===== src/rtl/door_if.sv =====
// Signal bundle between the elevator controller and the door sequencer.
interface door_if;
  logic       arrive;
  logic       stopped;
  logic       openBtn;
  logic       closeBtn;
  logic       obstruct;
  logic [1:0] dispStage;
  logic       doorClosed;

  modport master (
    output arrive, stopped, openBtn, closeBtn, obstruct,
    input  dispStage, doorClosed
  );

  modport slave (
    input  arrive, stopped, openBtn, closeBtn, obstruct,
    output dispStage, doorClosed
  );
endinterface


===== src/rtl/door_seq.sv =====
// Door sequencer: steps the door open through four indicator stages, holds it,
// closes it again, and reverses a closing door on obstruction or open requests.
module door_seq #(
  parameter int STEP_TICKS = 4,
  parameter int HOLD_STEPS = 6
) (
  input  logic   clk,
  input  logic   rst_n,
  door_if.slave  bus
);

  localparam int TW = $clog2(STEP_TICKS) + 1;
  localparam int HW = $clog2(HOLD_STEPS) + 1;

  typedef enum logic [1:0] {
    CLOSED    = 2'd0,
    OPENING   = 2'd1,
    OPEN_HOLD = 2'd2,
    CLOSING   = 2'd3
  } state_e;

  state_e          state_q, state_d;
  logic [1:0]      stage_q, stage_d;
  logic [TW-1:0]   tcnt_q,  tcnt_d;
  logic [HW-1:0]   hcnt_q,  hcnt_d;

  logic stepHit;
  logic reopenReq;

  assign stepHit   = (tcnt_q == TW'(STEP_TICKS - 1));
  assign reopenReq = bus.openBtn | bus.obstruct | bus.arrive;

  always_ff @(posedge clk or negedge rst_n) begin
    if (!rst_n) begin
      state_q <= CLOSED;
      stage_q <= 2'b00;
      tcnt_q  <= '0;
      hcnt_q  <= '0;
    end else begin
      state_q <= state_d;
      stage_q <= stage_d;
      tcnt_q  <= tcnt_d;
      hcnt_q  <= hcnt_d;
    end
  end

  // The step timer free-runs and wraps on each step; entries and reversals clear it.
  always_comb begin
    state_d = state_q;
    stage_d = stage_q;
    hcnt_d  = hcnt_q;
    tcnt_d  = stepHit ? '0 : tcnt_q + TW'(1);

    unique case (state_q)
      CLOSED: begin
        stage_d = 2'b00;
        tcnt_d  = '0;
        hcnt_d  = '0;
        if (bus.arrive || (bus.openBtn && bus.stopped)) begin
          state_d = OPENING;
        end
      end

      OPENING: begin
        if (stepHit) begin
          if (stage_q >= 2'b10) begin
            stage_d = 2'b11;
            state_d = OPEN_HOLD;
            hcnt_d  = '0;
          end else begin
            stage_d = stage_q + 2'b01;
          end
        end
      end

      OPEN_HOLD: begin
        stage_d = 2'b11;
        if (reopenReq) begin
          hcnt_d = '0;
          tcnt_d = '0;
        end else if (bus.closeBtn) begin
          state_d = CLOSING;
          tcnt_d  = '0;
        end else if (stepHit) begin
          if (hcnt_q == HW'(HOLD_STEPS - 1)) begin
            state_d = CLOSING;
            hcnt_d  = '0;
          end else begin
            hcnt_d = hcnt_q + HW'(1);
          end
        end
      end

      CLOSING: begin
        // A reversal keeps the current stage and reopens from there.
        if (reopenReq) begin
          state_d = OPENING;
          tcnt_d  = '0;
        end else if (stepHit) begin
          if (stage_q <= 2'b01) begin
            stage_d = 2'b00;
            state_d = CLOSED;
          end else begin
            stage_d = stage_q - 2'b01;
          end
        end
      end

      default: begin
        state_d = CLOSED;
        stage_d = 2'b00;
        tcnt_d  = '0;
        hcnt_d  = '0;
      end
    endcase
  end

  assign bus.dispStage  = stage_q;
  assign bus.doorClosed = (state_q == CLOSED);

endmodule


===== src/flat_wrapper.sv =====
// flat-port wrapper written by rule: the top's interface ports become plain ports
module door_seq_flat 
#(
  parameter int STEP_TICKS = 4,
  parameter int HOLD_STEPS = 6
)
  (clk, rst_n, bus_arrive, bus_stopped, bus_openBtn, bus_closeBtn, bus_obstruct, bus_dispStage, bus_doorClosed);
  door_if bus_i ();
  input  logic clk;
  input  logic rst_n;
  input wire logic [$bits(bus_i.arrive)-1:0] bus_arrive;
  input wire logic [$bits(bus_i.stopped)-1:0] bus_stopped;
  input wire logic [$bits(bus_i.openBtn)-1:0] bus_openBtn;
  input wire logic [$bits(bus_i.closeBtn)-1:0] bus_closeBtn;
  input wire logic [$bits(bus_i.obstruct)-1:0] bus_obstruct;
  output wire logic [$bits(bus_i.dispStage)-1:0] bus_dispStage;
  output wire logic [$bits(bus_i.doorClosed)-1:0] bus_doorClosed;
  assign bus_i.arrive = bus_arrive;
  assign bus_i.stopped = bus_stopped;
  assign bus_i.openBtn = bus_openBtn;
  assign bus_i.closeBtn = bus_closeBtn;
  assign bus_i.obstruct = bus_obstruct;
  assign bus_dispStage = bus_i.dispStage;
  assign bus_doorClosed = bus_i.doorClosed;
  door_seq #(.STEP_TICKS(STEP_TICKS), .HOLD_STEPS(HOLD_STEPS)) u_core (.clk(clk), .rst_n(rst_n), .bus(bus_i));
endmodule

===== config.mk =====
export PLATFORM = asap7
export DESIGN_NAME = door_seq_flat
export DESIGN_NICKNAME = d
export VERILOG_FILES = /design/src/rtl/door_if.sv /design/src/rtl/door_seq.sv /design/src/flat_wrapper.sv
export SDC_FILE = /design/constraint.sdc
export NUM_CORES = 1
export LEC_CHECK = 0
export BUFFER_PORTS_ARGS = -buffer_cell BUFx2_ASAP7_75t_R
export CAP_MARGIN = 10
export CORE_AREA = 1 1 6.1 6.3
export CORNER = BC
export CTS_CLUSTER_SIZE = 24
export DETAILED_ROUTE_END_ITERATION = 10
export DIE_AREA = 0 0 7.1 7.3
export GPL_TIMING_DRIVEN = 0
export HOLD_SLACK_MARGIN = 2.0
export PLACE_DENSITY = 0.73
export SYNTH_ARGS = -nofsm -noshare
export SYNTH_HDL_FRONTEND = slang
export SYNTH_SLANG_ARGS = --single-unit

===== constraint.sdc =====
# times in ps, capacitances in fF
create_clock -name clk -period 210 [get_ports clk]
set_input_delay 42 -clock clk [delete_from_list [all_inputs] [get_ports clk]]
set_output_delay 42 -clock clk [all_outputs]
set_load 0.5 [all_outputs]

Yosys cells after proc, flatten, opt, wreduce, memory -nomap -nowiden
Cells that the tools add are included.
{"block": "word_totals", "reg_bits": 11, "in_bits": 7, "wordCells": 65}
{"block": "op_classes", "addsub": 4, "n_lt_le_gt_ge": 2, "n_eq_ne": 17, "mux": 29, "bitwise_logic": 2, "n_reduce_logical": 7}
{"op": "2-bit 2-to-1 mux", "n": 15}
{"op": "4-bit 2-to-1 mux", "n": 6}
{"op": "2-bit case mux with 4 select lines", "n": 2}
{"op": "3-bit 2-to-1 mux", "n": 4}
{"op": "4-bit case mux with 3 select lines", "n": 1}
{"op": "3-bit by 1-bit != test with 1-bit output, second input constant", "n": 3}
{"op": "3-bit by 2-bit != test with 1-bit output, second input constant", "n": 3}
{"op": "3-bit case mux with 3 select lines", "n": 1}
{"op": "2-bit by 1-bit != test with 1-bit output, second input constant", "n": 4}
{"op": "8-bit AND reduction", "n": 1}
{"op": "5-bit AND reduction", "n": 1}
{"op": "4-bit by 1-bit adder with 4-bit output, second input constant", "n": 1}
{"op": "2-bit == test, second input constant", "n": 2}
{"op": "4-bit by 3-bit == test with 1-bit output, second input constant", "n": 1}
{"op": "2-bit != test, second input constant", "n": 2}
{"op": "3-bit by 1-bit adder with 3-bit output, second input constant", "n": 1}
{"op": "3-bit by 2-bit == test with 1-bit output, second input constant", "n": 1}
{"op": "3-bit AND reduction", "n": 1}
{"op": "3-bit nonzero test", "n": 1}
{"op": "2-bit by 1-bit adder with 2-bit output, second input constant", "n": 1}
{"op": "2-bit by 1-bit == test with 1-bit output, second input constant", "n": 1}
{"op": "2-bit greater-or-equal comparator, second input constant", "n": 1}
{"op": "2-bit by 1-bit <= comparator with 1-bit output, second input constant", "n": 1}
{"op": "2-bit zero test", "n": 1}
{"op": "other kinds (4)", "n": 5}

Depth between registers and ports, before layout
Gate-level depths: netlist of the first run.
{"block": "logic_depth", "ltp_word": 6, "depth_mapped": 5, "ltp_nobuf": 4}

Least setup slack after synthesis of the first run
OpenSTA, ideal clock, no wires.
{"block": "synth_timing", "kind": "register to register", "start": "reg u_core.state_q[1]", "end": "reg u_core.hcnt_q[2]", "setup_ps": 14.8, "arrival_time_ps": 143.7, "required_ps": 195.2, "path_slack_ps": 51.4, "stages_incl_launch_ff": 5, "path_buffers": 0, "cell_sequence": "DFFASRHQNx1 > INVx1 > AND3x1 > AND5x1 > AO221x2"}
{"block": "synth_between", "elab_chain_cells": 3, "word_cells_on_any_way": 10, "classes_between": "6 x eq/ne; 1 x mux; 3 x reduce/logical"}
{"item": "from (decl)", "line": "door_seq.sv:22", "rtl": "state_e state_q, state_d;"}
{"item": "from (signal assigned)", "line": "door_seq.sv:40", "rtl": "state_q <= state_d;"}
{"item": "2-bit == test, or another cell as far along", "line": "door_seq.sv:54", "rtl": "unique case (state_q)"}
{"item": "3-bit by 1-bit != test with 1-bit output (no line), or another cell as far along"}
{"item": "5-bit AND reduction (no line)"}
{"item": "to (signal assigned)", "line": "door_seq.sv:43", "rtl": "hcnt_q <= hcnt_d;"}
{"item": "to (decl)", "line": "door_seq.sv:25", "rtl": "logic [HW-1:0] hcnt_q, hcnt_d;"}
Several ways; a longest one is shown, not always the timed one.
A chain may end at the register's enable or synchronous reset.

Final worst setup path of the first run
{"block": "layout_timing", "start": "reg u_core.state_q[1]", "end": "out bus_doorClosed"}
{"block": "layout_between", "elab_chain_cells": 1}
{"item": "2-bit zero test", "line": "door_seq.sv:119", "rtl": "assign bus.doorClosed = (state_q == CLOSED);"}
{"item": "to (decl)", "line": "flat_wrapper.sv:17", "rtl": "output wire logic [$bits(bus_i.doorClosed)-1:0] bus_doorClosed;"}
Every way passes these cells.

==> summary.md, run 1 <==
| Metric | Value |
|---|---|
| H-tree depth | 1 |
| Seq/Total Area, Yosys | 0.379 |
| Vias per cell | 6.20 |
| Placed inst area | ~13 um2 |
| RSZ-0062 raised after global routing | no |
| Synth top area share | 0.379 |
| Layout Nets | between 100 and 150 |
| Final setup fails | 0 |
| CP max stage delay | 53 ps |
| Pin count of the biggest net entering global routing | 12 |
| Period utilization | 0.910 |
| Crit path top cell by count | BUFx2 |
| Share of cells above drive strength 1 | 0.353 |
| I/O pin total | 10 |
| Synth area leader | DFFASRHQNx1 |
| First-pass GRT wire length | 345 um |
| Via count | 868 |
| Fmax | 5.23 GHz |
| Total negative slack | 0 ps |
| Reg2Reg Setup Slack | around 37 ps |
| Hold-fix buffers at CTS | 0 |
| Final instance area | 13.5 um2 |
| Final core occ | 0.524 |
| Final GP Congestion | around 0.5 |
| 1st-iter DRT viols | 36 |
| Max capacitance violation total | 0 |
| DRC errors left | 0 |
| Synth async-reset ratio | 1.00 |
| Worst-path clk slew | approximately 16 ps |
| Peak supply drop | about 9000 uV |
| Die area | a little over 50 um2 |
| Number of buffers added for setup after CTS | 0 |
| Grt total ovfl | 0 |
| Initial Utilization | 0.427 |
| WP data required | between 150 and 200 ps |
| Status | completed |
| Skew-Pair Late Insertion Delay | between 20 and 30 ps |
| Crit path DAT | roughly 150 ps |
| CP Cell Sequence | BUFx2 > AND2x2 > BUFx2 |
| CP Class | reg -> out |
| Final wirelength | 210 um |
| Max Root-Sink Buffers | 2 |
| TritonCTS clock tree | done |
| HPWL after DPL | between 150 and 200 um |
| Crit path capture type | output port |
| HP Class | in -> async |
| Routed len/inst | 1.50 um |
| Cell Pwr Density | between 30,000 and 40,000 mW/mm2 |
| Syn avg cell area | between 0.1 and 0.15 um2 |
| Commonest non-fill, non-tap cells in the layout | BUFx2 (14), DFFASRHQNx1 (11), TIEHIx1 (11) |
| Worst r2r src | u_core.state_q[1] |
| Slowest cell on the critical path | DFFASRHQNx1 |
| Cells after Synth | 79 |
| Most common cell after layout, fill and taps aside | BUFx2 |
| Syn-to-layout area delta | 22.6% |
| Post-cts resize count | 0 |
| Slew Limit Fails | 0 |
| Die Width | between 7 and 8 um |
| Fin crit period | between 150 and 200 ps |
| # clock sinks | 11 |
| Syn Std Cell Area | approximately 11 um2 |
| Worst-Margin Slew | between 40 and 50 ps |
| Count of different cell masters after synthesis | 28 |
| Setup crit start | u_core.state_q[1] |
| Slew headroom | 0.872 |
| Ranking of synthesized cells by area | DFFASRHQNx1 (38%), AND2x2 (6.4%), AO21x1 (6.4%), AO221x2 (4.4%), AO32x1 (4.2%) |
| Yosys warns | 1 |
| Vias in the first global route | 808 |
| Leakage | around 6.3 nW |
| Largest fanout on the critical path | 10 |
| Drt pass-1 iters | 3 |
| Post-Route Skew | 2.01 ps |
| CTS buffer count | 3 |
| PortBufs | 9 |
| Core ar. | roughly 26 um2 |
| Final Hold Fails | 0 |
| Diodes inserted | 0 |
| Gr usage total | 0.0544 |
| Die Y | roughly 7.3 um |
| Clock Tree Root | BUFx2 |
| Startpoint Class | flop |
| #FFs+latches synth | 11 |
| Main flop type after synthesis | DFFASRHQNx1 |
| Rows | 19 |
| Post-route ant nets | 0 |
[worst paths after layout]
path                                            to  cells after the start
max                                 bus_doorClosed                      3
min                              u_core.state_q[1]                      1
max reg2reg                       u_core.hcnt_q[2]                      4
min reg2reg                u_core.bus.dispStage[1]                      1
max in group asynchronous         u_core.hcnt_q[3]                      1
min in group clk                 u_core.state_q[0]                      4
[metrics by stage]
step / instances / setup WS [ps] / hold WS (ps) / power [mW]
2_1_floorplan: 89 / 51.4 / 25.1 / 0.321
3_3_place_gp: 136 / 33.2 / 46.5 / 0.353
3_5_place_dp: 136 / 32.9 / 46.6 / 0.356
4_1_cts: 140 / 19.0 / 11.7 / 0.408
5_1_grt: 140 / 14.1 / 10.9 / 0.422
6_report: 140 / 18.9 / 11.4 / 0.408
[where the power goes]
group          leakage, nW  internal [mW]  total (mW)  switching [mW]
Sequential            1.21         0.0953       0.120          0.0248
Combinational         4.89          0.118       0.236           0.118
Clock                0.174         0.0253      0.0524          0.0272
Total                 6.28          0.238       0.408           0.170
[critical path: cells and delay by family (launching register included)]
family | cells | cell delay [ps]
flip-flops | 1 | 53
AND/OR/NAND/NOR | 1 | 22
buffers and inverters | 2 | 44
[state kept, by name (all words and copies together) (netlist names)]
register and flops:
u_core.state_q 2, u_core.bus.dispStage 2, u_core.hcnt_q 4, u_core.tcnt_q 3
[layout make-up]
| type | instances | area (um2) |
|---|---|---|
| inverters | 10 | 0.452 |
| plain buffers | 2 | 0.219 |
| repair buffers | 9 | 0.656 |
| clock buffers | 4 | 0.292 |
| tie cells | 11 | 0.481 |
| flip-flops and latches | 11 | 4.17 |
| fillers | 149 | 12.3 |
| multi-input cells | 55 | 6.12 |
| well taps | 38 | 1.11 |
[routing by layer]
| layer | GRT usage | up-vias | routed length (um) |
|---|---|---|---|
| M1 | - | 334 | - |
| M2 | 0.111 | 466 | 77 |
| M3 | 0.110 | 58 | 106 |
| M4 | 0.0179 | 10 | 16 |
| M5 | 0.0282 | 0 | 9 |
| M6 | 0 | 0 | 0 |
| M7 | 0 | - | 0 |
[cell families (layout without fill, tap and decap cells)]
logic type,after synthesis,count (layout),share of synthesized area
compound gates,27,27,0.301
simple gates,27,27,0.241
buf+inv,12,25,0.0609
flops,11,11,0.379
other cells,1,11,0.00397
xor+xnor,1,1,0.0146
[Yosys cell counts (all sizes together), types with 3 or more instances]
library cell,instances
AND2,8
INV,10
DFFASRHQN,11
OA211,3
OR4,3
AO221,3
NOR2,3
AND3,3
AND4,4
AO32,4
AO21,8
(Power assumes the default switching activity.)
==> inputs of run 2 (changes only) <==
GPL_TIMING_DRIVEN = default   (was 0)
==> run 2 against run 1 <==
  * Sequential power up 7%
  * Design area up 0.32%
  * Register-to-register slack worse by 2 ps
  * Total power grew 0.24%
  * Clock power rose by 0.8%
  * Die area did not move
  * Via count grew 4.5%
  * Non-clock buffer count rose by 1
  * Routed wire length shrank 1.4%
  * Critical path depth shrank 1
  * First-iteration DRC count up 8.3%
  * Global-route usage down 0.055 points
  * Largest cell class unchanged
==> summary.md, run 2 (same netlist as run 1, synthesis figures left out) <==
| Metric | Value |
|---|---|
| Status | completed (unchanged) |
| Period utilization | 0.879 (was 0.910) |
| Diodes inserted | 0 (unchanged) |
| Slowest cell on the critical path | DFFASRHQNx1 (unchanged) |
| Crit path capture type | output port (unchanged) |
| CP Class | reg -> out (unchanged) |
| Syn-to-layout area delta | 23.0% (was 22.6%) |
| Number of buffers added for setup after CTS | 0 (unchanged) |
| Final wirelength | 207 um (was 210 um) |
| Layout Nets | 111 (was 110) |
| Final instance area | 13.5 um2 (about the same) |
| 1st-iter DRT viols | 39 (was 36) |
| Slew Limit Fails | 0 (unchanged) |
| Leakage | 6.36 nW (was 6.28 nW) |
| Final setup fails | 0 (unchanged) |
| Most common cell after layout, fill and taps aside | BUFx2 (unchanged) |
| Post-route ant nets | 0 (unchanged) |
| Fin crit period | 185 ps (was 191 ps) |
| I/O pin total | 10 (unchanged) |
| Finished Layout Cells | 141 (was 140) |
| Share of cells above drive strength 1 | 0.359 (was 0.353) |
| M3 Wirelength | 108 um (was 106 um) |
| RSZ-0062 raised after global routing | no (unchanged) |
| Vias in the first global route | 811 (was 808) |
| # clock sinks | 11 (unchanged) |
| HP Class | in -> async (unchanged) |
| Skew-Pair Late Insertion Delay | 30 ps (about the same) |
| Gr usage total | 0.0539 (was 0.0544) |
| Core ar. | 25.8 um2 (unchanged) |
| Clock Tree Root | BUFx2 (unchanged) |
| Rows | 19 (unchanged) |
| Slew headroom | 0.786 (was 0.872) |
| H-tree depth | 1 (unchanged) |
| First-pass GRT wire length | 350 um (was 345 um) |
| WP data required | 168 ps (about the same) |
| Worst-path clk slew | 17 ps (was 16 ps) |
| Largest fanout on the critical path | 10 (unchanged) |
| Family with the most delay on the worst path | flip-flops (unchanged) |
| HPWL after DPL | 154 um (was 162 um) |
| Hold-fix buffers at CTS | 0 (unchanged) |
| Worst-Margin Slew | 68.3 ps (was 40.9 ps) |
| Cell Pwr Density | 30,200 mW/mm2 (about the same) |
| Die Y | 7.30 um (unchanged) |
| Post-cts resize count | 0 (unchanged) |
| Largest reg by FF count | u_core.hcnt_q (unchanged) |
| Crit path DAT | 143 ps (was 149 ps) |
| Die area | 51.8 um2 (unchanged) |
| Vias per cell | 6.43 (was 6.20) |
| Drt pass-1 iters | 2 (was 3) |
| Routed len/inst | 1.47 um (was 1.50 um) |
| Die Width | 7.10 um (unchanged) |
| Peak supply drop | 6700 uV (was 8970 uV) |
| Hold slack | 10.7 ps (was 11.4 ps) |
| CP bufs+invs | 1 (was 2) |
| Max Root-Sink Buffers | 2 (unchanged) |
| CP max stage delay | 68 ps (was 53 ps) |
| Total negative slack | 0 ps (unchanged) |
| TritonCTS clock tree | done (unchanged) |
| Final Hold Fails | 0 (unchanged) |
| Routed length on M4 | 15 um (was 16 um) |
| Pin count of the biggest net entering global routing | 12 (unchanged) |
| Initial Utilization | 0.427 (unchanged) |
| Startpoint Class | flop (unchanged) |
| Largest registers | u_core.hcnt_q: 4 flops, u_core.tcnt_q: 3 flops (unchanged) |
| DRC errors left | 0 (unchanged) |
| Final GP Congestion | 0.499 (was 0.504) |
| DRT M2 WL | 78 um (was 77 um) |
| CTS buffer count | 3 (unchanged) |
| Commonest non-fill, non-tap cells in the layout | BUFx2 (13), DFFASRHQNx1 (11), TIEHIx1 (11) (was BUFx2 (14), DFFASRHQNx1 (11), TIEHIx1 (11)) |
| Largest register FFs | 4 (unchanged) |
| PortBufs | 9 (unchanged) |
| Placed inst area | 13.3 um2 (was 13.2 um2) |
| Grt total ovfl | 0 (unchanged) |
| Via count | 907 (was 868) |
| CP Cell Sequence | AND2x2 > BUFx2 (was BUFx2 > AND2x2 > BUFx2) |
| Max capacitance violation total | 0 (unchanged) |
| Post-Route Skew | 2.33 ps (was 2.01 ps) |
| Dpl cells | 137 (was 136) |
| Fmax | 5.41 GHz (was 5.23 GHz) |
[run 2: final cells by class]
class | count | area [um2]
repair buffers | 12 | 0.919
inverters | 10 | 0.452
clock buffers | 4 | 0.292
flip-flops and latches | 11 | 4.17
well taps | 38 | 1.11
tie cells | 11 | 0.481
fillers | 150 | 12.2
multi-input cells | 55 | 6.12
[run 2: metrics by stage]
step	util	worst slack [ps]	total power [mW]
final	0.526	25.3	0.409
after global routing	0.526	23.3	0.424
after global placement	0.514	35.5	0.355
after detailed placement	0.514	34.1	0.356
after floorplan	-	51.4	0.321
after CTS	0.526	28.0	0.409
[run 2: final timing paths]
path | from | endpoint | slack, ps | cells after the start
worst max-delay path | u_core.state_q[0] | bus_doorClosed | 25 | 2
worst min-delay path | rst_n | u_core.state_q[1] | 11 | 1
worst max register to register | u_core.state_q[1] | u_core.hcnt_q[1] | 35 | 5
worst min register to register | u_core.bus.dispStage[0] | u_core.bus.dispStage[1] | 50 | 1
max in group asynchronous | rst_n | u_core.hcnt_q[1] | 188 | 1
min in group clk | bus_stopped | u_core.state_q[0] | 44 | 4
[run 2: routing by layer]
metal  track usage  part of all wire  vias to the layer above
M7               0                 0                        -
M6               0                 0                        0
M5          0.0188             0.024                        0
M4          0.0179             0.072                       10
M3           0.112              0.52                       45
M2           0.113              0.38                      516
M1               -                 -                      336
[run 2: where the power goes]
group / internal, mW / total, mW / leakage [nW] / switching [mW]
Combinational: 0.119 / 0.227 / 4.97 / 0.108
Clock: 0.0253 / 0.0528 / 0.174 / 0.0276
Sequential: 0.0953 / 0.129 / 1.21 / 0.0337
==> inputs of run 3 (changes only) <==
REMOVE_ABC_BUFFERS = 1   (was default)
==> run 3 against run 2 <==
  * Utilization fell by 0.34 points
  * Routed wire length fell by 0.97%
  * Via count is 6.6% lower
  * First-iteration DRC count down 41%
  * Sequential share of layout area increased by 0.20 points
  * Critical path depth up 1
  * Clock power is 1% lower
  * Largest power group unchanged
  * Register-to-register slack improved by 3 ps
  * Clock skew is 0.20 ps lower
  * Highest routed layer unchanged
==> summary.md, run 3 (same netlist as run 1, synthesis figures left out) <==
| Metric | Value |
|---|---|
| Family with the most delay on the worst path | flip-flops (unchanged) |
| I/O pin total | 10 (unchanged) |
| Slew Limit Fails | 0 (unchanged) |
| Die area | 51.8 um2 (unchanged) |
| Syn-to-layout area delta | 22.3% (was 23.0%) |
| DRC errors left | 0 (unchanged) |
| Largest register FFs | 4 (unchanged) |
| Skew-Pair Late Insertion Delay | 30 ps (about the same) |
| Gr usage total | 0.0543 (was 0.0539) |
| Number of buffers added for setup after CTS | 0 (unchanged) |
| CTS buffer count | 3 (unchanged) |
| Final Hold Fails | 0 (unchanged) |
| Commonest non-fill, non-tap cells in the layout | BUFx2 (13), DFFASRHQNx1 (11), TIEHIx1 (11) (unchanged) |
| Final wirelength | 205 um (was 207 um) |
| Worst-Margin Slew | 64.9 ps (was 68.3 ps) |
| CP Class | reg -> out (unchanged) |
| Diodes inserted | 0 (unchanged) |
| Slew headroom | 0.797 (was 0.786) |
| # clock sinks | 11 (unchanged) |
| Total power | 0.404 mW (was 0.409 mW) |
| Max capacitance violation total | 0 (unchanged) |
| Largest registers | u_core.hcnt_q: 4 flops, u_core.tcnt_q: 3 flops (unchanged) |
| CP bufs+invs | 2 (was 1) |
| Vias per cell | 6.05 (was 6.43) |
| Routed length on M4 | 13 um (was 15 um) |
| Share of cells above drive strength 1 | 0.353 (was 0.359) |
| Most common cell after layout, fill and taps aside | BUFx2 (unchanged) |
| Cell Pwr Density | 30,000 mW/mm2 (was 30,200 mW/mm2) |
| CP max stage delay | 53 ps (was 68 ps) |
| Worst-path clk slew | 16 ps (was 17 ps) |
| Final setup fails | 0 (unchanged) |
| HP Class | in -> async (unchanged) |
| Leakage | 6.27 nW (was 6.36 nW) |
| Crit path capture type | output port (unchanged) |
| Layout Nets | 110 (was 111) |
| TritonCTS clock tree | done (unchanged) |
| Placed inst area | 13.2 um2 (was 13.3 um2) |
| WP data required | 168 ps (about the same) |
| Fmax | 5.39 GHz (was 5.41 GHz) |
| Core ar. | 25.8 um2 (unchanged) |
| H-tree depth | 1 (unchanged) |
| Initial Utilization | 0.427 (unchanged) |
| Final instance area | 13.5 um2 (about the same) |
| Setup crit start | u_core.state_q[1] (was u_core.state_q[0]) |
| Crit path DAT | 143 ps (about the same) |
| Post-cts resize count | 0 (unchanged) |
| CP Cell Sequence | BUFx3 > AND2x2 > BUFx2 (was AND2x2 > BUFx2) |
| Routed len/inst | 1.46 um (was 1.47 um) |
| DRT M2 WL | 78 um (unchanged) |
| Max Root-Sink Buffers | 2 (unchanged) |
| PortBufs | 9 (unchanged) |
| Die Width | 7.10 um (unchanged) |
| Cell count along the critical path | 3 (was 2) |
| M3 Wirelength | 105 um (was 108 um) |
| Largest fanout on the critical path | 10 (unchanged) |
| Startpoint Class | flop (unchanged) |
| Fin crit period | 185 ps (about the same) |
| Place WS | 33.8 ps (was 34.1 ps) |
| Post-Route Skew | 2.13 ps (was 2.33 ps) |
| Worst r2r src | u_core.state_q[1] (unchanged) |
| RSZ-0062 raised after global routing | no (unchanged) |
| Hold-fix buffers at CTS | 0 (unchanged) |
| Rows | 19 (unchanged) |
| 1st-iter DRT viols | 23 (was 39) |
| Slowest cell on the critical path | DFFASRHQNx1 (unchanged) |
| Total negative slack | 0 ps (unchanged) |
| Drt pass-1 iters | 4 (was 2) |
| Largest reg by FF count | u_core.hcnt_q (unchanged) |
| Die Y | 7.30 um (unchanged) |
| Grt total ovfl | 0 (unchanged) |
| Final worst slack | 24.5 ps (was 25.3 ps) |
| Period utilization | 0.883 (was 0.879) |
| Pin count of the biggest net entering global routing | 12 (unchanged) |
| Post-route ant nets | 0 (unchanged) |
| HPWL after DPL | 161 um (was 154 um) |
| Peak supply drop | 8960 uV (was 6700 uV) |
| Vias in the first global route | 794 (was 811) |
| Status | completed (unchanged) |
| Clock Tree Root | BUFx2 (unchanged) |
| First-pass GRT wire length | 352 um (was 350 um) |
| R2r worst-path depth | 4 (was 5) |
| Via count | 847 (was 907) |
| Final GP Congestion | 0.485 (was 0.499) |
==> run 3: cell count changes in the layout (fill, tap and decap cells not counted), sizes merged <==
cell	before	now
BUF	16	15
==> run 3: through the flow <==
step,std cells,hold WS (ps),util
floorplan,87,25.1,-
global placement,136,46.6,0.511
detailed placement,136,46.5,0.511
CTS,140,12.2,0.522
global route,140,11.2,0.522
finish,140,11.7,0.522
==> run 3: routing by layer <==
| metal | share of wire | vias to the layer above | track usage |
|---|---|---|---|
| M7 | 0 | - | 0 |
| M6 | 0 | 0 | 0 |
| M5 | 0.034 | 0 | 0.0205 |
| M4 | 0.063 | 8 | 0.0195 |
| M3 | 0.51 | 35 | 0.112 |
| M2 | 0.38 | 470 | 0.113 |
| M1 | - | 334 | - |
==> run 3: final cells by class <==
| type | instances | area (um2) |
|---|---|---|
| clock buffer | 4 | 0.292 |
| fill | 150 | 12.3 |
| inverter | 10 | 0.452 |
| multi-input combinational | 55 | 6.12 |
| sequential | 11 | 4.17 |
| tap | 38 | 1.11 |
| tie | 11 | 0.481 |
| timing repair buffer | 11 | 0.831 |
==> run 3: worst paths after layout <==
| kind | end | slack, ps |
|---|---|---|
| worst min-delay path | u_core.bus.dispStage[0] | 12 |
| worst max-delay path | bus_doorClosed | 25 |
| min in group clk | u_core.state_q[0] | 44 |
| max in group asynchronous | u_core.tcnt_q[1] | 187 |
| worst max register to register | u_core.hcnt_q[2] | 38 |
| worst min register to register | u_core.bus.dispStage[1] | 51 |
==> run 3: where the power goes <==
| group | switching [mW] | leakage (nW) | total [mW] | internal (mW) |
|---|---|---|---|---|
| registers | 0.0345 | 1.21 | 0.130 | 0.0953 |
| logic | 0.106 | 4.88 | 0.222 | 0.115 |
| clock network | 0.0269 | 0.174 | 0.0521 | 0.0253 |
| total | 0.168 | 6.27 | 0.404 | 0.236 |
